File: config.mk
export PLATFORM = ihp-sg13g2
export DESIGN_NAME = video_timing_pattern_gen
export DESIGN_NICKNAME = d
export VERILOG_FILES = /design/src/rtl/video_timing_pattern_gen.sv
export SDC_FILE = /design/constraint.sdc
export NUM_CORES = 1
export LEC_CHECK = 0
export ABC_CLOCK_PERIOD_IN_PS = 5400
export BUFFER_PORTS_ARGS = -buffer_cell sg13g2_buf_2
export CAP_MARGIN = 40
export CORE_MARGIN = 17
export CORE_UTILIZATION = 25
export DETAILED_ROUTE_END_ITERATION = 10
export PLACE_DENSITY_LB_ADDON = 0.15
export RECOVER_POWER = 25
export REMOVE_ABC_BUFFERS = 1
export SLEW_MARGIN = 20
export SYNTH_ARGS = -nofsm -noshare
export SYNTH_HDL_FRONTEND = slang
export SYNTH_SLANG_ARGS = --single-unit
export TNS_END_PERCENT = 50
File: constraint.sdc
create_clock -name pixel_clk -period 5.4 [get_ports pixel_clk]
set_clock_uncertainty 0.1 [all_clocks]
set_input_delay 0.81 -clock pixel_clk [delete_from_list [all_inputs] [get_ports pixel_clk]]
set_output_delay 0.81 -clock pixel_clk [all_outputs]
set_load 0.1 [all_outputs]
File: src/rtl/video_timing_pattern_gen.sv
// Raster timing generator with a run-time selectable test-pattern source for a TMDS encoder.
// Latency: every output is registered one pixel_clk after the hc/vc value it decodes.
// Backpressure: none; runs freely while en is high, en low holds the restart state.
module video_timing_pattern_gen #(
    parameter int H_ACTIVE = 640,
    parameter int H_FP     = 16,
    parameter int H_SYNC   = 96,
    parameter int H_BP     = 48,
    parameter int V_ACTIVE = 480,
    parameter int V_FP     = 10,
    parameter int V_SYNC   = 2,
    parameter int V_BP     = 33,
    parameter bit HS_POL   = 1'b1,
    parameter bit VS_POL   = 1'b1,
    parameter int CNT_W    = 12
) (
    input  logic             pixel_clk,
    input  logic             reset,
    input  logic             en,
    input  logic [2:0]       pattern_sel,
    input  logic [23:0]      solid_rgb,
    output logic             hsync,
    output logic             vsync,
    output logic             vde,
    output logic [7:0]       red,
    output logic [7:0]       green,
    output logic [7:0]       blue,
    output logic [CNT_W-1:0] x,
    output logic [CNT_W-1:0] y,
    output logic             frame_start,
    output logic [7:0]       frame_cnt
);

    localparam int H_TOTAL   = H_ACTIVE + H_FP + H_SYNC + H_BP;
    localparam int V_TOTAL   = V_ACTIVE + V_FP + V_SYNC + V_BP;
    localparam int BAR_W     = H_ACTIVE / 8;
    localparam int MBAR_W    = 16;
    localparam int MBAR_STEP = 4;

    // Counter-width copies of the timing boundaries so every compare is width-matched.
    localparam logic [CNT_W-1:0] H_LAST    = CNT_W'(H_TOTAL - 1);
    localparam logic [CNT_W-1:0] V_LAST    = CNT_W'(V_TOTAL - 1);
    localparam logic [CNT_W-1:0] H_ACT_END = CNT_W'(H_ACTIVE);
    localparam logic [CNT_W-1:0] V_ACT_END = CNT_W'(V_ACTIVE);
    localparam logic [CNT_W-1:0] HS_BEGIN  = CNT_W'(H_ACTIVE + H_FP);
    localparam logic [CNT_W-1:0] HS_END    = CNT_W'(H_ACTIVE + H_FP + H_SYNC);
    localparam logic [CNT_W-1:0] VS_BEGIN  = CNT_W'(V_ACTIVE + V_FP);
    localparam logic [CNT_W-1:0] VS_END    = CNT_W'(V_ACTIVE + V_FP + V_SYNC);
    localparam logic [CNT_W-1:0] BAR_LAST  = CNT_W'(BAR_W - 1);

    // One extra bit so bar_pos + width / step cannot overflow near the line end.
    localparam logic [CNT_W:0]   MBAR_W_X  = (CNT_W + 1)'(MBAR_W);
    localparam logic [CNT_W:0]   STEP_X    = (CNT_W + 1)'(MBAR_STEP);
    localparam logic [CNT_W:0]   H_ACT_X   = (CNT_W + 1)'(H_ACTIVE);

    localparam logic [23:0] WHITE   = 24'hFFFFFF;
    localparam logic [23:0] BLACK   = 24'h000000;
    localparam logic [23:0] GRID_BG = 24'h202020;
    localparam logic [23:0] MBAR_BG = 24'h000040;

    logic [CNT_W-1:0] hc;
    logic [CNT_W-1:0] vc;
    logic [CNT_W-1:0] bar_sub;
    logic [2:0]       bar_idx;
    logic [2:0]       pat_q;
    logic [CNT_W-1:0] bar_pos;

    logic             h_last;
    logic             v_last;
    logic             frame_wrap;
    logic             frame_first;
    logic             active;
    logic             hs_on;
    logic             vs_on;
    logic             in_mbar;
    logic [2:0]       pat_cur;
    logic [CNT_W:0]   mbar_end;
    logic [CNT_W:0]   bar_pos_inc;
    logic [23:0]      pix_rgb;

    // Standard colour-bar order, left to right.
    function automatic logic [23:0] bar_colour(input logic [2:0] idx);
        case (idx)
            3'd0:    bar_colour = 24'hFFFFFF;
            3'd1:    bar_colour = 24'hFFFF00;
            3'd2:    bar_colour = 24'h00FFFF;
            3'd3:    bar_colour = 24'h00FF00;
            3'd4:    bar_colour = 24'hFF00FF;
            3'd5:    bar_colour = 24'hFF0000;
            3'd6:    bar_colour = 24'h0000FF;
            default: bar_colour = 24'h000000;
        endcase
    endfunction

    assign h_last      = (hc == H_LAST);
    assign v_last      = (vc == V_LAST);
    assign frame_wrap  = h_last && v_last;
    assign frame_first = (hc == '0) && (vc == '0);
    assign active      = (hc < H_ACT_END) && (vc < V_ACT_END);
    assign hs_on       = (hc >= HS_BEGIN) && (hc < HS_END);
    assign vs_on       = (vc >= VS_BEGIN) && (vc < VS_END);

    // The first pixel of a frame already uses the freshly sampled mode, so a whole frame is one mode.
    assign pat_cur     = frame_first ? pattern_sel : pat_q;

    assign mbar_end    = {1'b0, bar_pos} + MBAR_W_X;
    assign in_mbar     = (hc >= bar_pos) && ({1'b0, hc} < mbar_end);
    assign bar_pos_inc = {1'b0, bar_pos} + STEP_X;

    // Pixel colour for the current counter position, per active pattern mode.
    always_comb begin
        pix_rgb = BLACK;
        case (pat_cur)
            3'd0:    pix_rgb = bar_colour(bar_idx);
            3'd1:    pix_rgb = {hc[7:0], vc[7:0], hc[7:0] ^ vc[7:0]};
            3'd2:    pix_rgb = (hc[5] ^ vc[5]) ? WHITE : BLACK;
            3'd3:    pix_rgb = solid_rgb;
            3'd4:    pix_rgb = ((hc[5:0] == 6'd0) || (vc[5:0] == 6'd0)) ? WHITE : GRID_BG;
            3'd5:    pix_rgb = in_mbar ? WHITE : MBAR_BG;
            default: pix_rgb = BLACK;
        endcase
    end

    // Horizontal/vertical raster counters; en low parks them at the origin.
    always_ff @(posedge pixel_clk or posedge reset) begin
        if (reset) begin
            hc <= '0;
            vc <= '0;
        end else if (!en) begin
            hc <= '0;
            vc <= '0;
        end else if (h_last) begin
            hc <= '0;
            vc <= v_last ? '0 : vc + 1'b1;
        end else begin
            hc <= hc + 1'b1;
        end
    end

    // Colour-bar index tracks hc/BAR_W with a per-line sub-counter instead of a divider.
    always_ff @(posedge pixel_clk or posedge reset) begin
        if (reset) begin
            bar_sub <= '0;
            bar_idx <= '0;
        end else if (!en || h_last) begin
            bar_sub <= '0;
            bar_idx <= '0;
        end else if (bar_sub == BAR_LAST) begin
            bar_sub <= '0;
            bar_idx <= bar_idx + 3'd1;
        end else begin
            bar_sub <= bar_sub + 1'b1;
        end
    end

    // Per-frame state: latched pattern mode, moving-bar position and completed-frame count.
    always_ff @(posedge pixel_clk or posedge reset) begin
        if (reset) begin
            pat_q     <= '0;
            bar_pos   <= '0;
            frame_cnt <= '0;
        end else if (!en) begin
            pat_q     <= '0;
            bar_pos   <= '0;
            frame_cnt <= '0;
        end else begin
            if (frame_first) begin
                pat_q <= pattern_sel;
            end
            if (frame_wrap) begin
                frame_cnt <= frame_cnt + 8'd1;
                bar_pos   <= (bar_pos_inc >= H_ACT_X) ? '0 : bar_pos_inc[CNT_W-1:0];
            end
        end
    end

    // Output register: all video outputs aligned one cycle behind the counters.
    always_ff @(posedge pixel_clk or posedge reset) begin
        if (reset) begin
            hsync       <= ~HS_POL;
            vsync       <= ~VS_POL;
            vde         <= 1'b0;
            red         <= '0;
            green       <= '0;
            blue        <= '0;
            x           <= '0;
            y           <= '0;
            frame_start <= 1'b0;
        end else if (!en) begin
            hsync       <= ~HS_POL;
            vsync       <= ~VS_POL;
            vde         <= 1'b0;
            red         <= '0;
            green       <= '0;
            blue        <= '0;
            x           <= '0;
            y           <= '0;
            frame_start <= 1'b0;
        end else begin
            hsync               <= hs_on ? HS_POL : ~HS_POL;
            vsync               <= vs_on ? VS_POL : ~VS_POL;
            vde                 <= active;
            {red, green, blue}  <= active ? pix_rgb : BLACK;
            x                   <= hc;
            y                   <= vc;
            frame_start         <= active && frame_first;
        end
    end

endmodule

==> results_dict.tcl, run 1 <==
set metrics [dict create \
    insertedDiodeCount 0 \
    yosys.area.top_type_share_pct 49.8 \
    power.static_leakage_nw 1940 \
    power_density_nw_per_um2 176 \
    clk_root_buffer_cell "sg13g2_buf_8" \
    startpoint_of_the_worst_setup_timing_path "hc[1]" \
    setup_viol 0 \
    metal2Wirelength_mm 12.6 \
    grt_use_total_pct 5.44 \
    critPathKind "flop to flop" \
    route.metal4.wl_um 233 \
    detailroute.via_count 4586 \
    clock.fmax_ghz 0.400 \
    multi_input_comb_area_um2 4570 \
    net-switching-power_mw 0.458 \
    timing.hold.worst_path_depth 1 \
    globalRouteOverflowTotal 0 \
    floorplan.initialDensity_pct 25.5 \
    max_cap_viol_count 0 \
    worst_hold_path.endpoint "bar_sub[0]" \
    pin_count_of_the_biggest_net_entering_global_routing 17 \
    critPathMaxFanout 8 \
    die-height_um 242 \
    final_hold_viol_count 0 \
    internal-power_mw 1.67 \
    final-max-slew-violation-count 0 \
    detail_route.wl_per_cell_um 31.9 \
    placement_rows 54 \
    final_antenna_net_count 0 \
    worst_hold_startpoint "bar_sub[0]" \
    power_frac_comb_pct 13.1 \
    synth_seq_cells 110 \
    synth_top_flop_cell "sg13g2_dfrbpq_1" \
    cts_inserted_buffers 17 \
    synth_cell_type_count 39 \
    critical_path.reg2reg.startpoint "hc[1]" \
    violations_in_the_final_reports "fanout limit" \
    worst_slew_margin_rel_pct 77.2 \
    detail_route.wirelength_mm 23.6 \
    cts.htree.levels 4 \
    post_layout_util_pct 28.6 \
    first_global_vias 4818 \
    layout-area-overhead-vs-synth_pct 11.9 \
    dr_wl_metal3_mm 10.8 \
    tap_cells 0 \
    worst_ep_required_time_ns 5.46 \
    fill_count 2870 \
    cp.buffers_inverters 1 \
    grt_first_pass_wirelength_mm 35.6 \
    crit_chain "nor4_2 -> nand4_1 -> nor4_2 -> mux2_2 -> buf_1 -> o21ai_1 -> nand2b_1 -> o21ai_1 -> a21oi_2" \
    detailedRoute.firstIterationViolations 176 \
    syn_inst 629 \
    mostFrequentLayoutCells "sg13g2_dfrbpq_1, sg13g2_buf_2, sg13g2_nand2_1" \
    synth_largest_area_cell "sg13g2_dfrbpq_1" \
    post_drt_via_cell_ratio 6.19 \
    max_stage_delay_ns 0.45 \
    syn_area_um2 10800 \
    setup_tns_ns 0 \
    kind_of_cell_adding_the_most_delay_to_the_critical_path "simple AND/OR/NAND/NOR gates" \
    tightestPinTransition_ns 0.571 \
    postCtsSetupRepairBufs 0 \
    synth_top_cells_by_area "sg13g2_dfrbpq_1, sg13g2_xnor2_1, sg13g2_and2_1" \
    ys_seq_area_share_pct 49.8 \
    hpwl_mm 18.9 \
    ios 90 \
    area_inside_the_core_boundary_um2 42300 \
    holdBufCountCts 0 \
    place_congestion 0.470 \
    fin_crit_sh_pct 46.3 \
    mostFrequentLayoutCell "sg13g2_dfrbpq_1" \
    ys.warnings.count 1 \
    share_clk_of_total_power_pct 32.2 \
    cts_resized 0 \
    worstRegToRegCells 9 \
    drc 0 \
    antenna_found_initial 0 \
    place.port_buffers 89 \
    ff_latch_area_um2 5390 \
    layout-drive-gt1-share_pct 18.9 \
    fanout_violations 1 \
    switching_share_pct 21.5 \
    die_w_um 242 \
    clk_path_buf_depth 2 \
    cts.sinks 110 \
    status "finished, violations left" \
    setup.worst_path.end_class "flop" \
    worstSkewPairLatency_ns 0.32 \
    ir_worst_vdd_uv 2110 \
    finalCriticalPeriod_ns 2.50 \
    timing.critical_path.from_type "flop" \
    fp.dieArea_um2 58500 \
    cts_tree "built" \
    crit_arrival_ns 2.56 \
    worstHoldPathType "flop to flop" \
    worst_path_max_delay_cell "sg13g2_o21ai_1" \
    power.share.sequential_pct 54.7 \
    r2r_end "green[0]" \
    drt_pre_antenna_iters 4 \
    rsz0062_at_grt "no" \
    worst_case_register_to_register_setup_slack_ns 2.90 \
    final_nets 771 \
    worst_setup_hold_path_clk_slew_ns 0.03 \
    synth.avg_cell_area_um2 17.2 \
]
[metal layers]
metal | share of wire (%) | track usage (%) | vias to the layer above
Metal3 | 46 | 8.77 | 51
Metal5 | 0 | 0 | -
Metal1 | - | - | 2388
Metal2 | 53 | 13.5 | 2147
Metal4 | 0.99 | 0 | 0
[worst max-delay path by stage]
stage	to	slack, ns	depth (start not counted)
after global routing	green[6]	2.63	9
after global placement	green[2]	2.98	11
final	green[0]	2.90	9
after detailed placement	green[7]	2.91	9
after floorplan	bar_idx[0]	2.39	1
after CTS	green[7]	2.89	9
[state kept, by name, summed over array words and instances, names as in the netlist]
name,count
vc,12
hsync,1
blue,8
bar_idx,3
y,12
green,8
frame_start,1
red,8
vsync,1
vde,1
pat_q,3
hc,12
bar_pos,8
x,12
bar_sub,12
frame_cnt,8
[through the flow]
| step | power (mW) | std cells | hold WS (ns) | cell area [um^2] | setup WS [ns] |
|---|---|---|---|---|---|
| floorplan | 1.39 | 573 | 0.170 | 10100 | 2.39 |
| global placement | 1.46 | 722 | 0.183 | 11300 | 2.98 |
| detailed placement | 1.46 | 722 | 0.190 | 11300 | 2.91 |
| CTS | 2.15 | 741 | 0.200 | 12100 | 2.89 |
| global route | 2.20 | 741 | 0.195 | 12100 | 2.63 |
| finish | 2.13 | 741 | 0.197 | 12100 | 2.90 |
[cell usage after synthesis, types with 2 or more instances]
library cell and instances:
sg13g2_buf_8 9, sg13g2_a21oi_2 21, sg13g2_nor2_1 37, sg13g2_or4_1 2
sg13g2_xor2_1 11, sg13g2_nor4_1 6, sg13g2_nand3b_1 7, sg13g2_a221oi_1 5
sg13g2_nand2_1 68, sg13g2_nand2b_1 8, sg13g2_xnor2_1 43, sg13g2_nor4_2 4
sg13g2_and2_1 61, sg13g2_nor2b_1 16, sg13g2_and4_1 5, sg13g2_nand4_1 12
sg13g2_or2_1 6, sg13g2_buf_2 14, sg13g2_o21ai_1 45, sg13g2_buf_4 13
sg13g2_nand3_1 15, sg13g2_a21oi_1 16, sg13g2_a21o_1 8, sg13g2_mux2_1 10
sg13g2_inv_1 24, sg13g2_buf_1 19, sg13g2_nor2_2 3, sg13g2_mux2_2 4
sg13g2_dfrbpq_1 110, sg13g2_nor3_1 10, sg13g2_a22oi_1 9
[area by class of cell]
class                           count  area share [%]
Clock inverter                      2          0.0900
Clock buffer                       17            6.19
Timing Repair Buffer              149            10.2
Inverter                           25            1.14
Sequential cell                   110            44.5
Multi-Input combinational cell    438            37.8
[worst reg2reg max path, stage delays in order, from the launching register on]
cell             delay (ns)
sg13g2_dfrbpq_1        0.25
sg13g2_nor4_2          0.22
sg13g2_nand4_1         0.19
sg13g2_nor4_2          0.28
sg13g2_mux2_2          0.29
sg13g2_buf_1           0.15
sg13g2_o21ai_1         0.17
sg13g2_nand2b_1        0.09
sg13g2_o21ai_1         0.45
sg13g2_a21oi_2         0.14
[cell families (layout without fill, tap and decap cells)]
group | after synthesis | in the layout | share of synthesized area (%)
xor+xnor | 54 | 54 | 7.25
compound gates | 104 | 104 | 10.5
mux | 14 | 14 | 2.42
simple gates | 266 | 266 | 22.2
flops | 110 | 110 | 49.8
buf+inv | 81 | 193 | 7.85
[power groups by stage]
stage               Combinational [mW]  Sequential [mW]  Clock (mW)
floorplan                       0.0949             1.29           0
global placement                 0.283             1.18           0
detailed placement               0.284             1.18           0
CTS                              0.284             1.17       0.700
global route                     0.300             1.17       0.737
finish                           0.280             1.17       0.685
Note: power is estimated with default switching activity, not from simulation.
==> inputs of run 2 (changes only) <==
Settings changed: ABC_CLOCK_PERIOD_IN_PS 5400 to 2400.
Clock period 5.4 ns to 2.4 ns, I/O delays scaled along.
==> run 2 against run 1 <==
Net effect:
- the run still ends with fanout limit unresolved
- fmax rose by 21%
- sequential cell count did not move
- worst setup slack got worse by 2.6 ns
==> results_dict.tcl, run 2 (synthesized netlist as in run 1, its figures left out) <==
set metrics [dict create \
    dpl-instance-area_um2 11500 \
    grt_first_pass_wirelength_mm 35.8 \
    detailedRoute.firstIterationViolations 168 \
    cts_inserted_buffers 17 \
    power.static_leakage_nw 1940 \
    timing.hold.worst_path_depth 1 \
    floorplan.initialDensity_pct 25.5 \
    pin_count_of_the_biggest_net_entering_global_routing 17 \
    place_worst_setup_slack_ns 0.316 \
    violations_in_the_final_reports "fanout limit" \
    critPathMaxFanout 8 \
    setup_viol 0 \
    die-height_um 242 \
    detail_route.wl_per_cell_um 31.3 \
    detailroute.via_count 4534 \
    cts_tree "built" \
    min_hold_slack_ns 0.194 \
    ir_worst_vdd_uv 5790 \
    finalWorstSetupSlack_ns 0.333 \
    post-layout-total-power_mw 4.79 \
    antenna_found_initial 0 \
    insertedDiodeCount 0 \
    clk_path_buf_depth 2 \
    cts_resized 0 \
    critPathCapture "blue[7]" \
    ios 90 \
    status "finished, violations left" \
    worstRegToRegCells 10 \
    detail_route.wirelength_mm 23.7 \
    fill_count 2861 \
    postCtsSetupRepairBufs 0 \
    final-max-slew-violation-count 0 \
    final_hold_viol_count 0 \
    rsz0062_at_grt "no" \
    worst_ep_required_time_ns 2.48 \
    fanout_violations 1 \
    setup_tns_ns 0 \
    grt_use_total_pct 5.46 \
    final_design_area_no_fill_um2 12200 \
    r2r_end "blue[7]" \
    layout-area-overhead-vs-synth_pct 13.0 \
    tightestPinTransition_ns 0.467 \
    max_cap_viol_count 0 \
    stdcell_count 757 \
    mostFrequentLayoutCell "sg13g2_dfrbpq_1" \
    mostFrequentLayoutCells "sg13g2_dfrbpq_1, sg13g2_buf_2, sg13g2_buf_1" \
    layout-drive-gt1-share_pct 18.9 \
    fin_crit_sh_pct 86.1 \
    ff_latch_area_um2 5390 \
    worstSkewPairLatency_ns 0.30 \
    worst_slew_margin_rel_pct 81.4 \
    worstHoldPathType "flop to flop" \
    drt_pre_antenna_iters 4 \
    clk_root_buffer_cell "sg13g2_buf_8" \
    die_w_um 242 \
    first_global_vias 4910 \
    startpoint_of_the_worst_setup_timing_path "vc[1]" \
    power_density_nw_per_um2 392 \
    final_antenna_net_count 0 \
    global_route.usage.metal4_pct 0 \
    hpwl_mm 19.4 \
    post_drt_via_cell_ratio 5.99 \
    multi_input_comb_area_um2 4570 \
    drc 0 \
    worst_setup_hold_path_clk_slew_ns 0.03 \
    place_congestion 0.468 \
    cts.htree.levels 4 \
    critical_path.reg2reg.startpoint "vc[1]" \
    gr_util_metal3_pct 8.99 \
    clock.fmax_ghz 0.484 \
    fp.dieArea_um2 58500 \
    grt_use_metal2_pct 13.3 \
    globalRouteOverflowTotal 0 \
    worst_case_register_to_register_setup_slack_ns 0.33 \
    place.port_buffers 89 \
    timing.critical_path.from_type "flop" \
    global_route.peak_usage_layer "Metal2" \
    critPathKind "flop to flop" \
    finalCriticalPeriod_ns 2.07 \
    final_nets 787 \
    post_layout_util_pct 28.9 \
    area_inside_the_core_boundary_um2 42300 \
    crit_arrival_ns 2.15 \
    cts.sinks 110 \
    setup.worst_path.end_class "flop" \
    placement_rows 54 \
    tap_cells 0 \
    dpl.cell_count 738 \
    holdBufCountCts 0 \
]
run 2: cell count changes in the layout (fill, tap and decap cells not counted), sizes merged:
cell / previous run / this run
buf: 166 / 182
run 2: critical path, cell delays in order, from the launching register on:
cell	delay, ns
sg13g2_dfrbpq_1	0.26
sg13g2_nor4_2	0.23
sg13g2_nand4_1	0.16
sg13g2_nor4_2	0.19
sg13g2_buf_1	0.19
sg13g2_nand3b_1	0.11
sg13g2_o21ai_1	0.12
sg13g2_buf_1	0.22
sg13g2_buf_1	0.18
sg13g2_nand2_1	0.10
sg13g2_a21oi_2	0.08
run 2: routing by layer:
layer / routed length (um) / part of all wire (%)
Metal2: 12500 / 53
Metal3: 11000 / 46
Metal4: 160 / 0.67
Metal5: 0 / 0
run 2: worst min path at each step:
stage,startpoint,to,slack [ns]
2_1_floorplan,bar_sub[0],bar_sub[0],0.17
3_3_place_gp,bar_sub[0],bar_sub[0],0.18
3_5_place_dp,bar_sub[0],bar_sub[0],0.19
4_1_cts,bar_sub[0],bar_sub[0],0.20
5_1_grt,solid_rgb[1],blue[1],0.22
6_report,bar_sub[0],bar_sub[0],0.19
run 2: layout make-up:
type                       instances  area share [%]
sequential                       110            44.1
multi-input combinational        438            37.4
timing repair buffer             165            11.1
clock buffer                      17            6.13
inverter                          25            1.13
clock inverter                     2          0.0891
run 2: power by group:
group	switching [mW]	total [mW]	internal [mW]
sequential	0.0267	2.62	2.60
clock	0.523	1.53	1.00
combinational	0.470	0.639	0.169
total	1.02	4.79	3.77
==> inputs of run 3 (changes only) <==
Settings changed: ABC_AREA set to 1, MAX_ROUTING_LAYER set to Metal4.
==> run 3 against run 2 <==
Net effect:
- the run still ends with fanout limit unresolved
- clock power about the same
- highest routed layer unchanged
- sequential power grew 2%
- core utilization is 0.37 points higher
- critical path depth increased by 3
- cell count rose by 3.8%
- global-route usage rose by 2.0 points
- sequential share of layout area up 2.4 points
- die area shrank 4.7%
==> results_dict.tcl, run 3 <==
set metrics [dict create \
    detailroute.via_count 4570 \
    worstSkewPairLatency_ns 0.30 \
    ir_worst_vdd_uv 7060 \
    final_nets 816 \
    post_layout_util_pct 29.2 \
    crit_chain "inv_1 -> nand2_1 -> nor2_2 -> nand2_2 -> nor2_2 -> nand2_2 -> o21ai_1 -> buf_1 -> nor3_2 -> nand3_1 -> nand3_1 -> nor2b_1 -> nor2b_1" \
    clock.fmax_ghz 0.485 \
    clk_root_buffer_cell "sg13g2_buf_8" \
    crit_arrival_ns 2.15 \
    antenna_found_initial 0 \
    synth_xor_area_share_pct 1.28 \
    worst_setup_hold_path_clk_slew_ns 0.03 \
    placement_rows 52 \
    mostFrequentLayoutCells "sg13g2_dfrbpq_1, sg13g2_nand2_1, sg13g2_nor2_1, sg13g2_buf_2, sg13g2_inv_1" \
    area_inside_the_core_boundary_um2 39600 \
    ys_seq_area_share_pct 52.7 \
    dpl.cell_count 767 \
    worst_hold_startpoint "bar_sub[0]" \
    post_drt_via_cell_ratio 5.81 \
    synth.top_cells.by_count "sg13g2_dfrbpq_1, sg13g2_nand2_1, sg13g2_nor2_1" \
    place_congestion 0.578 \
    max_stage_delay_ns 0.29 \
    final_design_area_no_fill_um2 11600 \
    synth_comb_area_leader "simple AND/OR/NAND/NOR gates" \
    hpwl_mm 17.9 \
    fin_crit_sh_pct 85.9 \
    max_cap_viol_count 0 \
    die_w_um 236 \
    place.port_buffers 89 \
    ys.warnings.count 1 \
    critical_path.reg2reg.startpoint "vc[0]" \
    final-max-slew-violation-count 0 \
    critPathKind "flop to flop" \
    cts_inserted_buffers 17 \
    yosys.cell_count.top_type "sg13g2_dfrbpq_1" \
    dr_wl_metal3_mm 10.8 \
    globalRouteOverflowTotal 0 \
    cp.buffers_inverters 2 \
    setup_viol 0 \
    tightestPinTransition_ns 0.294 \
    violations_in_the_final_reports "fanout limit" \
    gr_util_metal3_pct 9.48 \
    drt_pre_antenna_iters 4 \
    first_global_vias 4933 \
    grt_use_total_pct 7.43 \
    die-height_um 236 \
    mostFrequentLayoutCell "sg13g2_dfrbpq_1" \
    global_route.peak_usage_layer "Metal2" \
    fp.dieArea_um2 55800 \
    detailedRoute.firstIterationViolations 210 \
    worst_ep_required_time_ns 2.48 \
    startpoint_of_the_worst_setup_timing_path "vc[0]" \
    holdBufCountCts 0 \
    layout-drive-gt1-share_pct 19.1 \
    synth_top_flop_cell "sg13g2_dfrbpq_1" \
    finalWorstSetupSlack_ns 0.338 \
    power_density_nw_per_um2 421 \
    worst_path_max_delay_cell "sg13g2_nand3_1" \
    final_antenna_net_count 0 \
    cts_tree "built" \
    rsz0062_at_grt "no" \
    fanout_violations 1 \
    postCtsSetupRepairBufs 0 \
    worstHoldPathType "flop to flop" \
    global_route.usage.metal4_pct 0 \
    synth_compound_area_share_pct 7.27 \
    status "finished, violations left" \
    yosys-mux-area-fraction_pct 0 \
    synth_seq_cells 110 \
    metal2Wirelength_mm 11.1 \
    layout-area-overhead-vs-synth_pct 13.4 \
    critPathMaxFanout 7 \
    clk_path_buf_depth 2 \
    floorplan.initialDensity_pct 25.8 \
    synth_largest_area_cell "sg13g2_dfrbpq_1" \
    detail_route.wl_per_cell_um 28.2 \
    dpl-instance-area_um2 10800 \
    syn_area_um2 10200 \
    pin_count_of_the_biggest_net_entering_global_routing 17 \
    yosys.area.top_type_share_pct 52.7 \
    power.static_leakage_nw 1800 \
    timing.critical_path.from_type "flop" \
    synth_top_cells_by_area "sg13g2_dfrbpq_1, sg13g2_nand2_1, sg13g2_nor2_1" \
    insertedDiodeCount 0 \
    yosys.area_share.simple_pct 28.3 \
    synth_cell_type_count 28 \
    synth.avg_cell_area_um2 15.3 \
    finalCriticalPeriod_ns 2.06 \
    cts.htree.levels 4 \
    worst_slew_margin_rel_pct 88.3 \
    cts.sinks 110 \
    syn_inst 668 \
    drc 0 \
    place_worst_setup_slack_ns 0.263 \
    route.metal4.wl_um 283 \
    final_hold_viol_count 0 \
    kind_of_cell_adding_the_most_delay_to_the_critical_path "simple AND/OR/NAND/NOR gates" \
    stdcell_count 786 \
    ios 90 \
    grt_use_metal2_pct 12.3 \
    cts_resized 0 \
    tap_cells 0 \
    detail_route.wirelength_mm 22.2 \
    grt_first_pass_wirelength_mm 34.0 \
    setup.worst_path.end_class "flop" \
]
-- run 3: cell types whose count changed after synthesis, sizes merged, moves of 24 or more --
cell	change
nor2b	+33
nand2	+38
o21ai	-24
xnor2	-40
nor3	+35
and2	-61
inv	+68
nor2	+64
-- run 3: layer usage --
metal   up-vias  share of wire, %
Metal4        0               1.3
Metal5        -                 0
Metal1     2440                 -
Metal2     2087                50
Metal3       43                49
-- run 3: layout make-up --
| cell class | count | area, um^2 |
|---|---|---|
| Inverter | 93 | 530 |
| Multi-Input combinational cell | 429 | 3760 |
| Sequential cell | 110 | 5390 |
| Clock inverter | 2 | 10.9 |
| Clock buffer | 17 | 749 |
| Timing Repair Buffer | 135 | 1150 |
| Fill cell | 2729 | 28000 |
-- run 3: cell families after synthesis --
family,count (synthesis)
and+or+nand+nor,344
buffers and inverters,129
xor gates and xnor gates,9
AOI/OAI and AO/OA,76
DFF,110
-- run 3: path summary, 6_finish.rpt --
path	cells after the start	end	slack, ns
max	13	green[3]	0.34
min	1	bar_sub[0]	0.17
max reg2reg	13	green[3]	0.34
min reg2reg	1	bar_sub[0]	0.17
max in group asynchronous	5	green[1]	1.11
min in group asynchronous	2	bar_sub[3]	0.37
-- run 3: report_power, final --
part / total, mW / internal [mW] / switching (mW)
registers: 2.67 / 2.63 / 0.0423
clock network: 1.52 / 1.00 / 0.518
logic: 0.685 / 0.164 / 0.520
total: 4.88 / 3.80 / 1.08
-- run 3: metrics by stage --
stage                     hold slack, ns  TNS [ns]  total power, mW
after floorplan                    0.146    -17.21             3.21
after global placement             0.159         0             3.39
after detailed placement           0.163         0             3.39
after CTS                          0.171         0             4.93
after global routing               0.193         0             5.05
final                              0.172         0             4.88
